## src/rtl/uart_pkg.sv

```systemverilog
// Shared constants and FSM state encoding for the UART transmit path.
package uart_pkg;

    localparam int UART_DEFAULT_CLKS_PER_BIT = 217;
    localparam int UART_DATA_BITS            = 8;

    typedef enum logic [1:0] {
        IDLE  = 2'd0,
        START = 2'd1,
        DATA  = 2'd2,
        STOP  = 2'd3
    } tx_state_e;

endpackage

```

## src/rtl/uart_tx_fifo.sv

```systemverilog
// Byte FIFO with wrap-bit pointers; head byte visible combinationally on dout.
// Pushes are dropped while full and pops are ignored while empty.
module uart_tx_fifo
    import uart_pkg::*;
#(
    parameter int DEPTH = 4
) (
    input  logic                      clk,
    input  logic                      resetn,
    input  logic                      push,
    input  logic [UART_DATA_BITS-1:0] din,
    input  logic                      pop,
    output logic [UART_DATA_BITS-1:0] dout,
    output logic                      full,
    output logic                      empty,
    output logic [$clog2(DEPTH):0]    count
);

    localparam int            AW       = $clog2(DEPTH);
    localparam logic [AW:0]   FULL_CNT = DEPTH[AW:0];

    logic [UART_DATA_BITS-1:0] mem_q [DEPTH];
    logic [AW:0]               wr_ptr_q;
    logic [AW:0]               rd_ptr_q;
    logic                      push_en;
    logic                      pop_en;

    // The extra pointer bit distinguishes full from empty when the indices match.
    assign count   = wr_ptr_q - rd_ptr_q;
    assign full    = (count == FULL_CNT);
    assign empty   = (wr_ptr_q == rd_ptr_q);
    assign push_en = push && !full;
    assign pop_en  = pop && !empty;
    assign dout    = mem_q[rd_ptr_q[AW-1:0]];

    always_ff @(posedge clk) begin
        if (push_en) begin
            mem_q[wr_ptr_q[AW-1:0]] <= din;
        end
    end

    always_ff @(posedge clk or negedge resetn) begin
        if (!resetn) begin
            wr_ptr_q <= '0;
            rd_ptr_q <= '0;
        end else begin
            if (push_en) begin
                wr_ptr_q <= wr_ptr_q + 1'b1;
            end
            if (pop_en) begin
                rd_ptr_q <= rd_ptr_q + 1'b1;
            end
        end
    end

endmodule

```

## src/rtl/uart_tx.sv

```systemverilog
// 8N1/8N2 UART transmitter fed by a byte FIFO; TXD falls one clock after a byte lands in an idle, empty FIFO.
// tx_ready drops only while the FIFO is full; frames are sent back to back with no idle gap.
module uart_tx
    import uart_pkg::*;
#(
    parameter int CLKS_PER_BIT = UART_DEFAULT_CLKS_PER_BIT,
    parameter int FIFO_DEPTH   = 4,
    parameter int STOP_BITS    = 1
) (
    input  logic                          clk,
    input  logic                          resetn,
    input  logic [UART_DATA_BITS-1:0]     tx_data,
    input  logic                          tx_valid,
    output logic                          tx_ready,
    output logic                          TXD,
    output logic                          busy,
    output logic [$clog2(FIFO_DEPTH):0]   fifo_count
);

    localparam int            BW        = $clog2(CLKS_PER_BIT);
    localparam logic [BW-1:0] BAUD_LAST = BW'(CLKS_PER_BIT - 1);
    localparam logic [2:0]    BIT_LAST  = 3'(UART_DATA_BITS - 1);
    localparam logic          STOP_LAST = (STOP_BITS == 2);

    tx_state_e                 state_q;
    logic [BW-1:0]             baud_q;
    logic [2:0]                bit_q;
    logic                      stop_q;
    logic [UART_DATA_BITS-1:0] shift_q;
    logic                      txd_q;
    logic                      busy_q;

    logic                      fifo_full;
    logic                      fifo_empty;
    logic [UART_DATA_BITS-1:0] fifo_dout;
    logic                      bit_end;
    logic                      pop;

    uart_tx_fifo #(
        .DEPTH (FIFO_DEPTH)
    ) u_fifo (
        .clk    (clk),
        .resetn (resetn),
        .push   (tx_valid),
        .din    (tx_data),
        .pop    (pop),
        .dout   (fifo_dout),
        .full   (fifo_full),
        .empty  (fifo_empty),
        .count  (fifo_count)
    );

    assign tx_ready = !fifo_full;
    assign TXD      = txd_q;
    assign busy     = busy_q;
    assign bit_end  = (baud_q == BAUD_LAST);

    // Popping at the end of the last stop bit chains frames without an idle cycle.
    assign pop = !fifo_empty &&
                 ((state_q == IDLE) ||
                  ((state_q == STOP) && bit_end && (stop_q == STOP_LAST)));

    always_ff @(posedge clk or negedge resetn) begin
        if (!resetn) begin
            state_q <= IDLE;
            baud_q  <= '0;
            bit_q   <= '0;
            stop_q  <= 1'b0;
            shift_q <= '0;
            txd_q   <= 1'b1;
            busy_q  <= 1'b0;
        end else begin
            baud_q <= ((state_q == IDLE) || bit_end) ? '0 : baud_q + 1'b1;
            case (state_q)
                IDLE: begin
                    if (pop) begin
                        shift_q <= fifo_dout;
                        txd_q   <= 1'b0;
                        busy_q  <= 1'b1;
                        state_q <= START;
                    end
                end
                START: begin
                    if (bit_end) begin
                        txd_q   <= shift_q[0];
                        bit_q   <= '0;
                        state_q <= DATA;
                    end
                end
                DATA: begin
                    if (bit_end) begin
                        if (bit_q == BIT_LAST) begin
                            txd_q   <= 1'b1;
                            stop_q  <= 1'b0;
                            state_q <= STOP;
                        end else begin
                            shift_q <= shift_q >> 1;
                            txd_q   <= shift_q[1];
                            bit_q   <= bit_q + 3'd1;
                        end
                    end
                end
                STOP: begin
                    if (bit_end) begin
                        if (stop_q == STOP_LAST) begin
                            if (pop) begin
                                shift_q <= fifo_dout;
                                txd_q   <= 1'b0;
                                state_q <= START;
                            end else begin
                                busy_q  <= 1'b0;
                                state_q <= IDLE;
                            end
                        end else begin
                            stop_q <= 1'b1;
                        end
                    end
                end
                default: state_q <= IDLE;
            endcase
        end
    end

endmodule

```

## config.mk

```make
export PLATFORM = ihp-sg13g2
export DESIGN_NAME = uart_tx
export DESIGN_NICKNAME = d
export VERILOG_FILES = /design/src/rtl/uart_pkg.sv /design/src/rtl/uart_tx_fifo.sv /design/src/rtl/uart_tx.sv
export SDC_FILE = /design/constraint.sdc
export NUM_CORES = 1
export LEC_CHECK = 0
export ABC_AREA = 1
export ABC_CLOCK_PERIOD_IN_PS = 1800
export BUFFER_PORTS_ARGS = -buffer_cell sg13g2_buf_2
export CORE_ASPECT_RATIO = 0.9
export CORE_UTILIZATION = 64
export CTS_CLUSTER_SIZE = 7
export DETAILED_ROUTE_END_ITERATION = 16
export HOLD_SLACK_MARGIN = 0.1
export PLACE_DENSITY = 0.95
export SYNTH_ARGS = -nofsm -noshare
export SYNTH_HDL_FRONTEND = slang
export SYNTH_SLANG_ARGS = --single-unit
```

## constraint.sdc

```tcl
create_clock -name clk -period 1.8 [get_ports clk]
set_input_delay 0.18 -clock clk [delete_from_list [all_inputs] [get_ports clk]]
set_output_delay 0.18 -clock clk [all_outputs]
set_load 0.05 [all_outputs]
```

== Yosys cells after proc, flatten, opt, wreduce, memory -nomap -nowiden ==
Memory sizes are Yosys's and may differ from the RTL's.
Index checks and enable logic that the tools add are counted.
W data, S select, Z words.

* Logic and storage cells: 89
* Bits in registers: 30
* Output and inout port bits: 6
* Latch bits: 0
* Memories: 1
* Memory bits (writable): 32
* Bits in read-only memories: 0
* Input bits: 11

{| class="wikitable"
|+ Memories
! name !! words !! bits a word !! read ports !! clocked after memory_dff !! write ports !! RTL line !! RTL
|-
| u_fifo.mem_q || 4 || 8 || 1 || 0 || 1 || uart_tx_fifo.sv:22 || <nowiki>logic [UART_DATA_BITS-1:0] mem_q [DEPTH];</nowiki>
|}

* Eq/ne operators: 15
* Div/mod/pow operators: 0
* Multipliers: 0
* Reductions and logical operators: 20
* Magnitude comparators: 0
* Add/sub/neg operators: 5
* Shift-type cells: 0
* Mux-type cells: 38
* Bitwise logic cells: 1

{| class="wikitable"
|+ Operator list
! operator !! count
|-
| $mux W8 || 6
|-
| $pmux W8 S3 || 1
|-
| $mux W1 || 17
|-
| $ne A2 B2 Y1 const B || 7
|-
| $mux W2 || 6
|-
| $reduce_and A4 Y1 || 3
|-
| $reduce_and A5 Y1 || 2
|-
| $add A3 B1 Y3 const B || 3
|-
| $mux W3 || 3
|-
| $add A8 B1 Y8 const B || 1
|-
| $eq A8 B8 Y1 const B || 1
|-
| $pmux W2 S4 || 1
|-
| $eq A3 B3 Y1 const B || 2
|-
| $pmux W3 S2 || 1
|-
| $reduce_and A6 Y1 || 1
|-
| $reduce_bool A2 Y1 || 3
|-
| $logic_and A1 B1 Y1 || 5
|-
| $eq A2 B2 Y1 const B || 2
|-
| $pmux W1 S2 || 2
|-
| $pmux W1 S4 || 1
|-
| $eq A3 B3 Y1 || 1
|-
| $reduce_bool A3 Y1 || 1
|-
| $sub A3 B3 Y3 || 1
|-
| $eq A2 B1 Y1 const B || 1
|-
| other kinds (5) || 7
|}

== Logic depth before layout (Yosys ltp) ==
Gate-level depths: netlist (run 1).

* Depth in word-level cells: 9
* Depth in mapped cells: 10
* Depth with buffers taken out: 10

== Modules after synthesis ==
A second synthesis (run 1) with hierarchy kept.

* Cell total of the unflattened synthesis: 389
* Area, all modules: 5,820.3 sq um

{| class="wikitable"
|+ By module, submodules not included
! module !! times used !! area each (sq um) !! sequential area each (sq um) !! cells each
|-
| uart_tx_fifo || 1 || 3,581.3 || 1,861.6 || 227
|-
| uart_tx || 1 || 2,239.0 || 1,126.7 || 162
|}

== Worst setup path after synthesis (run 1) ==
No wires, ideal clock.

* Path type: reg2reg
* From: register u_fifo.rd_ptr_q[1]
* To: memory u_fifo.mem_q[1][7]
* Stages on the path, launching flop included: 9
* Path buffers: 3
* Arrival: 1.335 ns
* Library setup time: 0.128 ns
* Period minus slack after synthesis: 1.463 ns
* Slack: 0.337 ns
* Required time: 1.672 ns
* Cells stage by stage: dfrbpq_1 -> buf_8 -> xnor2_1 -> nand3_1 -> nand4_1 -> buf_2 -> buf_2 -> nand2_1 -> o21ai_1

* Word-level cells in the longest chain between the ends: 6

{| class="wikitable"
|+ RTL lines
! element !! RTL line !! RTL
|-
| from (decl) || uart_tx_fifo.sv:24 || <nowiki>logic [AW:0] rd_ptr_q;</nowiki>
|-
| from (signal assigned) || uart_tx_fifo.sv:51 || <nowiki>rd_ptr_q <= rd_ptr_q + 1'b1;</nowiki>
|-
| $sub A3 B3 Y3 || uart_tx_fifo.sv:29 || <nowiki>assign count = wr_ptr_q - rd_ptr_q;</nowiki>
|-
| $eq A3 B3 Y1 || uart_tx_fifo.sv:30 || <nowiki>assign full = (count == FULL_CNT);</nowiki>
|-
| $logic_not A1 Y1 || n/a ||
|-
| named net tx_ready || uart_tx.sv:14 || <nowiki>output logic tx_ready,</nowiki>
|-
| $logic_and A1 B1 Y1 || uart_tx_fifo.sv:32 || <nowiki>assign push_en = push && !full;</nowiki>
|-
| $mux W1 || uart_tx_fifo.sv:37 || <nowiki>if (push_en) begin</nowiki>
|-
| $mux W1 (implied by the code) || uart_tx_fifo.sv:38 || <nowiki>mem_q[wr_ptr_q[AW-1:0]] <= din;</nowiki>
|-
| to (decl) || uart_tx_fifo.sv:22 ||
|}

The timed path passes the listed nets, and every way through them passes these cells.

== Worst setup path after layout (run 1) ==
* From: register u_fifo.rd_ptr_q[1]
* To: memory u_fifo.mem_q[2][7]

* Word-level cells in the longest chain between the ends: 6

{| class="wikitable"
|+ RTL lines
! element !! RTL line
|-
| $sub A3 B3 Y3 || uart_tx_fifo.sv:29
|-
| $eq A3 B3 Y1 || uart_tx_fifo.sv:30
|-
| $logic_not A1 Y1 || uart_tx_fifo.sv:32
|-
| $logic_and A1 B1 Y1 || uart_tx_fifo.sv:32
|-
| $mux W1 || uart_tx_fifo.sv:37
|-
| $mux W1 (implied by the code) || uart_tx_fifo.sv:38
|}

No other way between the ends.

==> results.sh, run 1 <==
export IMPL_violations="max-fanout violations"
export IMPL_multi_input_area_um2=2005
export IMPL_p_sw_share_pct=30.95
export IMPL_grt_max_degree=17
export IMPL_seqCellArea_um2=2988
export IMPL_die_w_um=131.6
export IMPL_synth_top_cell_by_area="dfrbpq_1"
export IMPL_synth_top_area_share_pct=55.63
export IMPL_finClkSkew_ns=0.006242
export IMPL_io_pin_count=17
export IMPL_antenna_found_initial=0
export IMPL_dp_final_hpwl_um=6724
export IMPL_clock_power_share_pct=18.7
export IMPL_die_y_um=121.9
export IMPL_grt_pass1_vias=2558
export IMPL_cp_end_kind="flop"
export IMPL_internal_power_mw=3.887
export IMPL_crit_type="flop to flop"
export IMPL_seqPwrFrac_pct=51.6
export IMPL_diodes=0
export IMPL_fanout_violations=1
export IMPL_hold_path_class="flop to flop"
export IMPL_ys_warn_count=1
export IMPL_post_dp_cell_area_um2=5730
export IMPL_viasPerCell=5.953
export IMPL_avgSynthCellArea_um2=15.48
export IMPL_slew_violations=0
export IMPL_taps=0
export IMPL_switching_power_mw=1.742
export IMPL_ys_ff_latch=61
export IMPL_wire_per_inst_um=21.73
export IMPL_io_buffers=16
export IMPL_status="complete, but fails checks"
export IMPL_wl_metal2_um=4804
export IMPL_clk_latency_ns=0.33
export IMPL_cts_sinks=61
export IMPL_die_area_um2=16040
export IMPL_gp_congestion=0.4549
export IMPL_worstPathArrival_ns=1.79
export IMPL_setup_viol=0
export IMPL_clk_pin_slew_ns=0.03
export IMPL_h_tree_depth=4
export IMPL_final_util_pct=78.93
export IMPL_syn_inst=347
export IMPL_root_buffer="buf_4"
export IMPL_p_comb_share_pct=29.7
export IMPL_min_period_over_period_pct=88.28
export IMPL_rows=22
export IMPL_rsz0062_at_grt="no"
export IMPL_cp_max_fo=8
export IMPL_max_cap_violations=0
export IMPL_drt_wl_total_um=9344
export IMPL_min_period_ns=1.589
export IMPL_ys_types=23
export IMPL_tightest_slew_ns=0.5653
export IMPL_fillerInstances=287
export IMPL_ant_nets=0
export IMPL_core_um2=7983
export IMPL_max_freq_ghz=0.6293
export IMPL_netlist_area_um2=5372
export IMPL_clock_path_buffers=2
export IMPL_leakagePower_nw=156.0
export IMPL_vias=2560
export IMPL_synthTopCellsByArea="dfrbpq_1 56%, nand2_1 9.3%, o21ai_1 6.2%, nor2_1 4.7%, a21oi_1 4.7%"
export IMPL_layout_nets=440
export IMPL_tns_ns=0
export IMPL_yosysMostFrequentCell="nand2_1"
export IMPL_cp_start_kind="flop"
export IMPL_yosys_most_used_dff="dfrbpq_1"
export IMPL_first_iter_violations=148
export IMPL_powerDensity_nw_per_um2=893.3
export IMPL_seq_area_frac_synth_pct=55.63
export IMPL_drive_above_1_share_pct=9.767
export IMPL_drc_errors=0
export IMPL_grtUsageTotal_pct=8.733
export IMPL_hold_viol=0
export IMPL_vdd_drop_max_mv=6.101
export IMPL_gr_total_overflow=0
export IMPL_max_slew_margin_pct=77.46
export IMPL_cts_made_buffers=17
export IMPL_synth_common_cells="69 x nand2_1, 61 x dfrbpq_1, 42 x inv_1"
export IMPL_dr_pass1_iters=4
export IMPL_start_util_pct=67.30
export IMPL_whs_path_depth=2
export IMPL_metal3WireLength_um=3716
export IMPL_finalInstanceArea_um2=6301
export IMPL_worst_endpoint_required_ns=2.00
export IMPL_cts_tree="built"
export IMPL_r2r_cells=5
export IMPL_wl_metal4_um=757
export IMPL_area_growth_syn_to_layout_pct=17.29
export IMPL_grt_pass1_wl_um=15340
[power by group through the flow]
stage / sequential [mW] / clock (mW) / combinational, mW
after floorplan: 2.84 / 0 / 1.27
after global placement: 2.88 / 0 / 1.55
after detailed placement: 2.91 / 0 / 1.62
after CTS: 2.90 / 1.06 / 1.66
after global routing: 2.94 / 1.11 / 1.87
final: 2.90 / 1.05 / 1.67
[critical path, cell delays in order, from the launching register on]
cell	delay [ns]
dfrbpq_1	0.28
xnor2_1	0.20
nand3_1	0.15
nand4_1	0.49
buf_1	0.23
o21ai_1	0.11
[layout by cell type, fill, tap and decap left out, types with 8 or more instances in the layout]
master,instances
a21oi_1,28
a22oi_1,8
buf_1,16
buf_2,16
buf_8,16
dfrbpq_1,61
dlygate4sd3_1,10
inv_1,45
nand2_1,69
nand3_1,12
nor2_1,35
nor3_1,13
o21ai_1,37
tiehi,32
xnor2_1,8
[area by class of cell]
cell class,count,share of cell area (%)
clock buffer,17,6.219
clock inverter,3,0.2591
inverter,44,3.858
multi-input combinational,231,31.82
sequential,61,47.42
tie,32,3.686
timing repair buffer,42,6.738
[repair_timing]
action / 4_1_cts / 5_1_grt
endpoints found under the hold margin: 36 / 0
resized for setup: 0 / 0
hold buffers: 10 / 0
setup buffers: 0 / 0
[worst paths after layout]
path / slack (ns) / to / from
setup reg to reg: 0.21 / u_fifo.mem_q[2][7] / u_fifo.rd_ptr_q[1]
hold reg to reg: 0.29 / bit_q[1] / bit_q[1]
max in group asynchronous: 1.03 / u_fifo.rd_ptr_q[1] / resetn
setup / recovery: 0.21 / u_fifo.mem_q[2][7] / u_fifo.rd_ptr_q[1]
min in group asynchronous: 0.46 / bit_q[1] / resetn
hold / removal: 0.29 / bit_q[1] / bit_q[1]
[flip-flops by register name, summed over array words and instances, names as in the netlist]
signal and cells:
u_fifo.wr_ptr_q 3, busy 1, baud_q 8, shift_q 8, state_q 2, u_fifo.mem_q 32, TXD 1, u_fifo.rd_ptr_q 3
bit_q 3
[stage by stage]
step                      hold WS, ns  worst slack [ns]  cells  total power, mW
final                          0.2915            0.2109    430            5.629
after global routing           0.3021           0.05678    430            5.925
after floorplan                0.2456            0.3369    378            4.101
after global placement         0.2590            0.3724    400            4.427
after CTS                      0.2928            0.2271    430            5.616
after detailed placement       0.2753            0.2721    400            4.529
[per-layer routing]
| layer | vias up | share of wire [%] | GRT usage (%) |
|---|---|---|---|
| Metal3 | 107 | 40 | 12.19 |
| Metal4 | 5 | 8.1 | 0.6514 |
| Metal5 | - | 0.71 | 0 |
| Metal2 | 1145 | 51 | 24.10 |
| Metal1 | 1303 | - | - |
[logic make-up after synthesis]
family	count (synthesis)	share of synthesized area (%)
buf+inv	54	6.924
flops	61	55.63
compound gates	73	12.59
other cells	1	0.1351
simple gates	149	22.29
xor+xnor	9	2.432
Power figures use the tool's default switching activity.
==> inputs of run 2 (changes only) <==
==> constraint.sdc (replaced) <==
create_clock -name clk -period 1.8 [get_ports clk]
set_input_delay 0.36 -clock clk [delete_from_list [all_inputs] [get_ports clk]]
set_output_delay 0.36 -clock clk [all_outputs]
set_load 0.05 [all_outputs]
==> run 2 against run 1 <==
Critical path depth down 2; the run still ends with max-fanout violations unresolved; first-iteration DRC count shrank 18%; final cell count decreased by 1.9%; critical endpoint is now tx_ready; sequential power is essentially flat; clock-buffer cell count did not move; via count fell by 3.9%; register-to-register slack better by 0.05 ns; largest power group unchanged.
==> results.sh, run 2 (synthesis gave the netlist of run 1 again) <==
export IMPL_status="complete, but fails checks"
export IMPL_violations="max-fanout violations"
export IMPL_cts_resized=0
export IMPL_cts_sinks=61
export IMPL_wl_metal4_um=350
export IMPL_tns_ns=0
export IMPL_worst_endpoint_required_ns=1.44
export IMPL_final_util_pct=77.16
export IMPL_die_y_um=121.9
export IMPL_grt_max_degree=17
export IMPL_clock_path_buffers=2
export IMPL_h_tree_depth=4
export IMPL_hold_viol=0
export IMPL_fanout_violations=1
export IMPL_dp_final_hpwl_um=6419
export IMPL_io_buffers=16
export IMPL_layout_nets=432
export IMPL_area_growth_syn_to_layout_pct=14.66
export IMPL_wl_metal2_um=4503
export IMPL_powerDensity_nw_per_um2=901.7
export IMPL_diodes=0
export IMPL_max_slew_margin_pct=81.38
export IMPL_wire_per_inst_um=20.19
export IMPL_gr_total_overflow=0
export IMPL_dr_pass1_iters=4
export IMPL_tightest_slew_ns=0.4669
export IMPL_core_um2=7983
export IMPL_viasPerCell=5.829
export IMPL_leakagePower_nw=153.2
export IMPL_metal3WireLength_um=3649
export IMPL_finalNonFillerCells=422
export IMPL_gp_congestion=0.4541
export IMPL_finClkSkew_ns=0.003245
export IMPL_cts_made_buffers=17
export IMPL_cp_end_kind="output port"
export IMPL_total_power_mw=5.555
export IMPL_worstPathArrival_ns=1.31
export IMPL_cp_max_fo=8
export IMPL_taps=0
export IMPL_drt_wl_total_um=8520
export IMPL_die_w_um=131.6
export IMPL_crit_type="flop to output port"
export IMPL_grtUsageTotal_pct=8.230
export IMPL_min_period_ns=1.672
export IMPL_grt_pass1_wl_um=14600
export IMPL_postCtsSetupBuffers=0
export IMPL_die_area_um2=16040
export IMPL_ant_nets=0
export IMPL_io_pin_count=17
export IMPL_layout_commonest_cell="nand2_1"
export IMPL_dpl_cell_count=402
export IMPL_whs_path_depth=3
export IMPL_drc_errors=0
export IMPL_ctsHoldBuffers=0
export IMPL_mostFrequentLayoutCells="69 x nand2_1, 61 x dfrbpq_1, 45 x inv_1, 37 x o21ai_1, 35 x nor2_1"
export IMPL_clk_pin_slew_ns=0.03
export IMPL_max_cap_violations=0
export IMPL_root_buffer="buf_4"
export IMPL_grt_pass1_vias=2486
export IMPL_min_period_over_period_pct=92.87
export IMPL_hold_path_class="input port to flop"
export IMPL_start_util_pct=67.30
export IMPL_vias=2460
export IMPL_rsz0062_at_grt="no"
export IMPL_fillerInstances=329
export IMPL_antenna_found_initial=0
export IMPL_largest_reg_flops=32
export IMPL_slew_violations=0
export IMPL_cp_start_kind="flop"
export IMPL_setup_viol=0
export IMPL_max_freq_ghz=0.5982
export IMPL_r2r_cells=5
export IMPL_rows=22
export IMPL_vdd_drop_max_mv=7.992
export IMPL_drive_above_1_share_pct=10.19
export IMPL_first_iter_violations=122
export IMPL_clk_latency_ns=0.33
export IMPL_cts_tree="built"
## run 2: changes by cell type in the layout (fill, tap and decap cells not counted)
cell | previous run | this run
buf_1 | 16 | 17
buf_4 | 1 | 2
dlygate4sd3_1 | 10 | 0
## run 2: path summary, 6_finish.rpt
kind	start	endpoint	slack (ns)
max	u_fifo.rd_ptr_q[1]	tx_ready	0.13
min	tx_data[2]	u_fifo.mem_q[0][2]	0.21
max reg2reg	u_fifo.rd_ptr_q[1]	u_fifo.mem_q[2][5]	0.26
min reg2reg	baud_q[0]	baud_q[0]	0.27
max in group asynchronous	resetn	baud_q[6]	1.15
min in group asynchronous	resetn	bit_q[2]	0.27
## run 2: worst max-delay path, stage by stage (launching register included)
cell and delay [ns]:
dfrbpq_1 0.30, xnor2_1 0.24, nand3_1 0.24, buf_2 0.20
## run 2: layout make-up
| cell class | instances | area [um^2] | area share, % |
|---|---|---|---|
| Clock buffer | 17 | 391.9 | 6.362 |
| Inverter | 44 | 243.1 | 3.947 |
| Sequential cell | 61 | 2988 | 48.51 |
| Clock inverter | 3 | 16.33 | 0.2651 |
| Multi-Input combinational cell | 231 | 2005 | 32.55 |
| Tie cell | 32 | 232.2 | 3.770 |
| Timing Repair Buffer | 34 | 283.0 | 4.595 |
## run 2: metrics by stage
step / hold slack [ns] / setup slack [ns] / area (um^2)
3_5_place_dp: 0.2598 / 0.2774 / 5752
5_1_grt: 0.1867 / 0.004564 / 6160
4_1_cts: 0.1963 / 0.1065 / 6160
2_1_floorplan: 0.2456 / 0.3369 / 5597
3_3_place_gp: 0.2557 / 0.3387 / 5752
6_report: 0.2119 / 0.1283 / 6160
## run 2: metal layers
layer   track usage, %  vias up  share of wire, %
Metal5               0        -              0.20
Metal1               -     1288                 -
Metal4          0.1861        3               4.1
Metal2           21.90     1090                53
Metal3           12.36       79                43
## run 2: power breakdown
part	switching [mW]	internal [mW]	total, mW
registers	0.245	2.65	2.89
clock network	0.365	0.672	1.04
logic	1.06	0.561	1.62
==> inputs of run 3 (changes only) <==
Settings changed: CORE_UTILIZATION 64 to 55, PLACE_DENSITY 0.95 to 0.88.
==> run 3 against run 2 <==
Critical path depth increased by 2; critical endpoint is now fifo_count[2]; core utilization shrank 12 points; the flow still finishes with violations (max-fanout violations); combinational power hardly changed.
==> results.sh, run 3 (synthesis gave the netlist of run 1 again) <==
export IMPL_status="complete, but fails checks"
export IMPL_violations="max-fanout violations"
export IMPL_finClkSkew_ns=0.004131
export IMPL_io_pin_count=17
export IMPL_cp_max_fo=8
export IMPL_vias=2495
export IMPL_ctsHoldBuffers=0
export IMPL_mostFrequentLayoutCells="69 x nand2_1, 61 x dfrbpq_1, 45 x inv_1, 37 x o21ai_1, 35 x nor2_1"
export IMPL_max_cap_violations=0
export IMPL_largest_reg_flops=32
export IMPL_layout_nets=434
export IMPL_cts_resized=0
export IMPL_tns_ns=0
export IMPL_hold_viol=0
export IMPL_drive_above_1_share_pct=9.906
export IMPL_dr_pass1_iters=4
export IMPL_drt_wl_total_um=8714
export IMPL_rows=24
export IMPL_final_util_pct=65.57
export IMPL_dp_final_hpwl_um=6609
export IMPL_first_iter_violations=198
export IMPL_start_util_pct=57.12
export IMPL_cp_end_kind="output port"
export IMPL_wire_per_inst_um=20.55
export IMPL_grt_max_degree=17
export IMPL_cts_sinks=61
export IMPL_core_um2=9406
export IMPL_cts_tree="built"
export IMPL_min_period_over_period_pct=90.43
export IMPL_gr_total_overflow=0
export IMPL_fanout_violations=1
export IMPL_antenna_found_initial=0
export IMPL_drc_errors=0
export IMPL_worstPathArrival_ns=1.27
export IMPL_layout_commonest_cell="nand2_1"
export IMPL_taps=0
export IMPL_clk_latency_ns=0.33
export IMPL_crit_type="flop to output port"
export IMPL_fin_ws_ns=0.1723
export IMPL_hold_path_class="input port to flop"
export IMPL_max_slew_margin_pct=81.81
export IMPL_dp_slack_ns=0.3370
export IMPL_viasPerCell=5.884
export IMPL_grtUsageTotal_pct=7.323
export IMPL_grt_pass1_wl_um=14350
export IMPL_clk_pin_slew_ns=0.03
export IMPL_ant_nets=0
export IMPL_area_growth_syn_to_layout_pct=14.79
export IMPL_cp_start_kind="flop"
export IMPL_postCtsSetupBuffers=0
export IMPL_rsz0062_at_grt="no"
export IMPL_tightest_slew_ns=0.4561
export IMPL_die_area_um2=17920
export IMPL_die_w_um=139.2
export IMPL_worst_endpoint_required_ns=1.44
export IMPL_root_buffer="buf_4"
export IMPL_slew_violations=0
export IMPL_grt_pass1_vias=2431
export IMPL_io_buffers=16
export IMPL_diodes=0
export IMPL_max_freq_ghz=0.6144
export IMPL_die_y_um=128.8
export IMPL_min_period_ns=1.628
export IMPL_vdd_drop_max_mv=12.11
export IMPL_leakagePower_nw=236.7
export IMPL_h_tree_depth=4
export IMPL_gp_congestion=0.4638
export IMPL_setup_viol=0
export IMPL_powerDensity_nw_per_um2=903.4
export IMPL_cts_made_buffers=17
export IMPL_clock_path_buffers=2
==> run 3: changes by cell type in the layout (fill, tap and decap cells not counted) <==
cell	before	now
buf_1	17	20
buf_4	2	1
==> run 3: final timing paths <==
| path | from | to | slack (ns) | cells past startpoint |
|---|---|---|---|---|
| setup / recovery | u_fifo.rd_ptr_q[1] | fifo_count[2] | 0.17 | 5 |
| hold / removal | tx_data[0] | u_fifo.mem_q[0][0] | 0.20 | 3 |
| setup reg to reg | u_fifo.rd_ptr_q[1] | u_fifo.mem_q[1][3] | 0.31 | 5 |
| hold reg to reg | baud_q[0] | baud_q[0] | 0.27 | 1 |
| max in group asynchronous | resetn | shift_q[2] | 1.09 | 3 |
| min in group asynchronous | resetn | bit_q[0] | 0.23 | 1 |
==> run 3: layout make-up <==
class                           instances  area, um^2
Clock buffer                           17       391.9
Timing Repair Buffer                   36       290.3
Tie cell                               32       232.2
Sequential cell                        61        2988
Multi-Input combinational cell        231        2005
Clock inverter                          3       16.33
Inverter                               44       243.1
Fill cell                             468        3239
==> run 3: per-stage QoR <==
stage          hold slack [ns]  cell area, um^2  std cells  total power [mW]
2_1_floorplan           0.2456             5597        378             4.101
3_3_place_gp            0.2595             5759        404             4.443
3_5_place_dp            0.2646             5759        404             4.526
6_report                0.2016             6167        424             5.572
4_1_cts                 0.1890             6167        424             5.589
5_1_grt                 0.1777             6167        424             5.894
==> run 3: metal layers <==
layer	wire, um	up-vias	GRT usage (%)
Metal2	4648	1131	19.79
Metal5	0	-	0
Metal3	3684	69	10.83
Metal1	-	1295	-
Metal4	381	0	0
==> run 3: power breakdown <==
| part | switching (mW) | total, mW | internal, mW |
|---|---|---|---|
| Combinational | 1.09 | 1.65 | 0.560 |
| Sequential | 0.236 | 2.88 | 2.65 |
| Clock | 0.369 | 1.04 | 0.673 |
| Total | 1.69 | 5.57 | 3.88 |
==> run 3: worst max-delay path: stages, from the launching register on <==
cell and delay, ns:
dfrbpq_1 0.26, xnor2_1 0.22, nor2b_1 0.15, a21oi_1 0.05, xnor2_1 0.11, buf_2 0.14
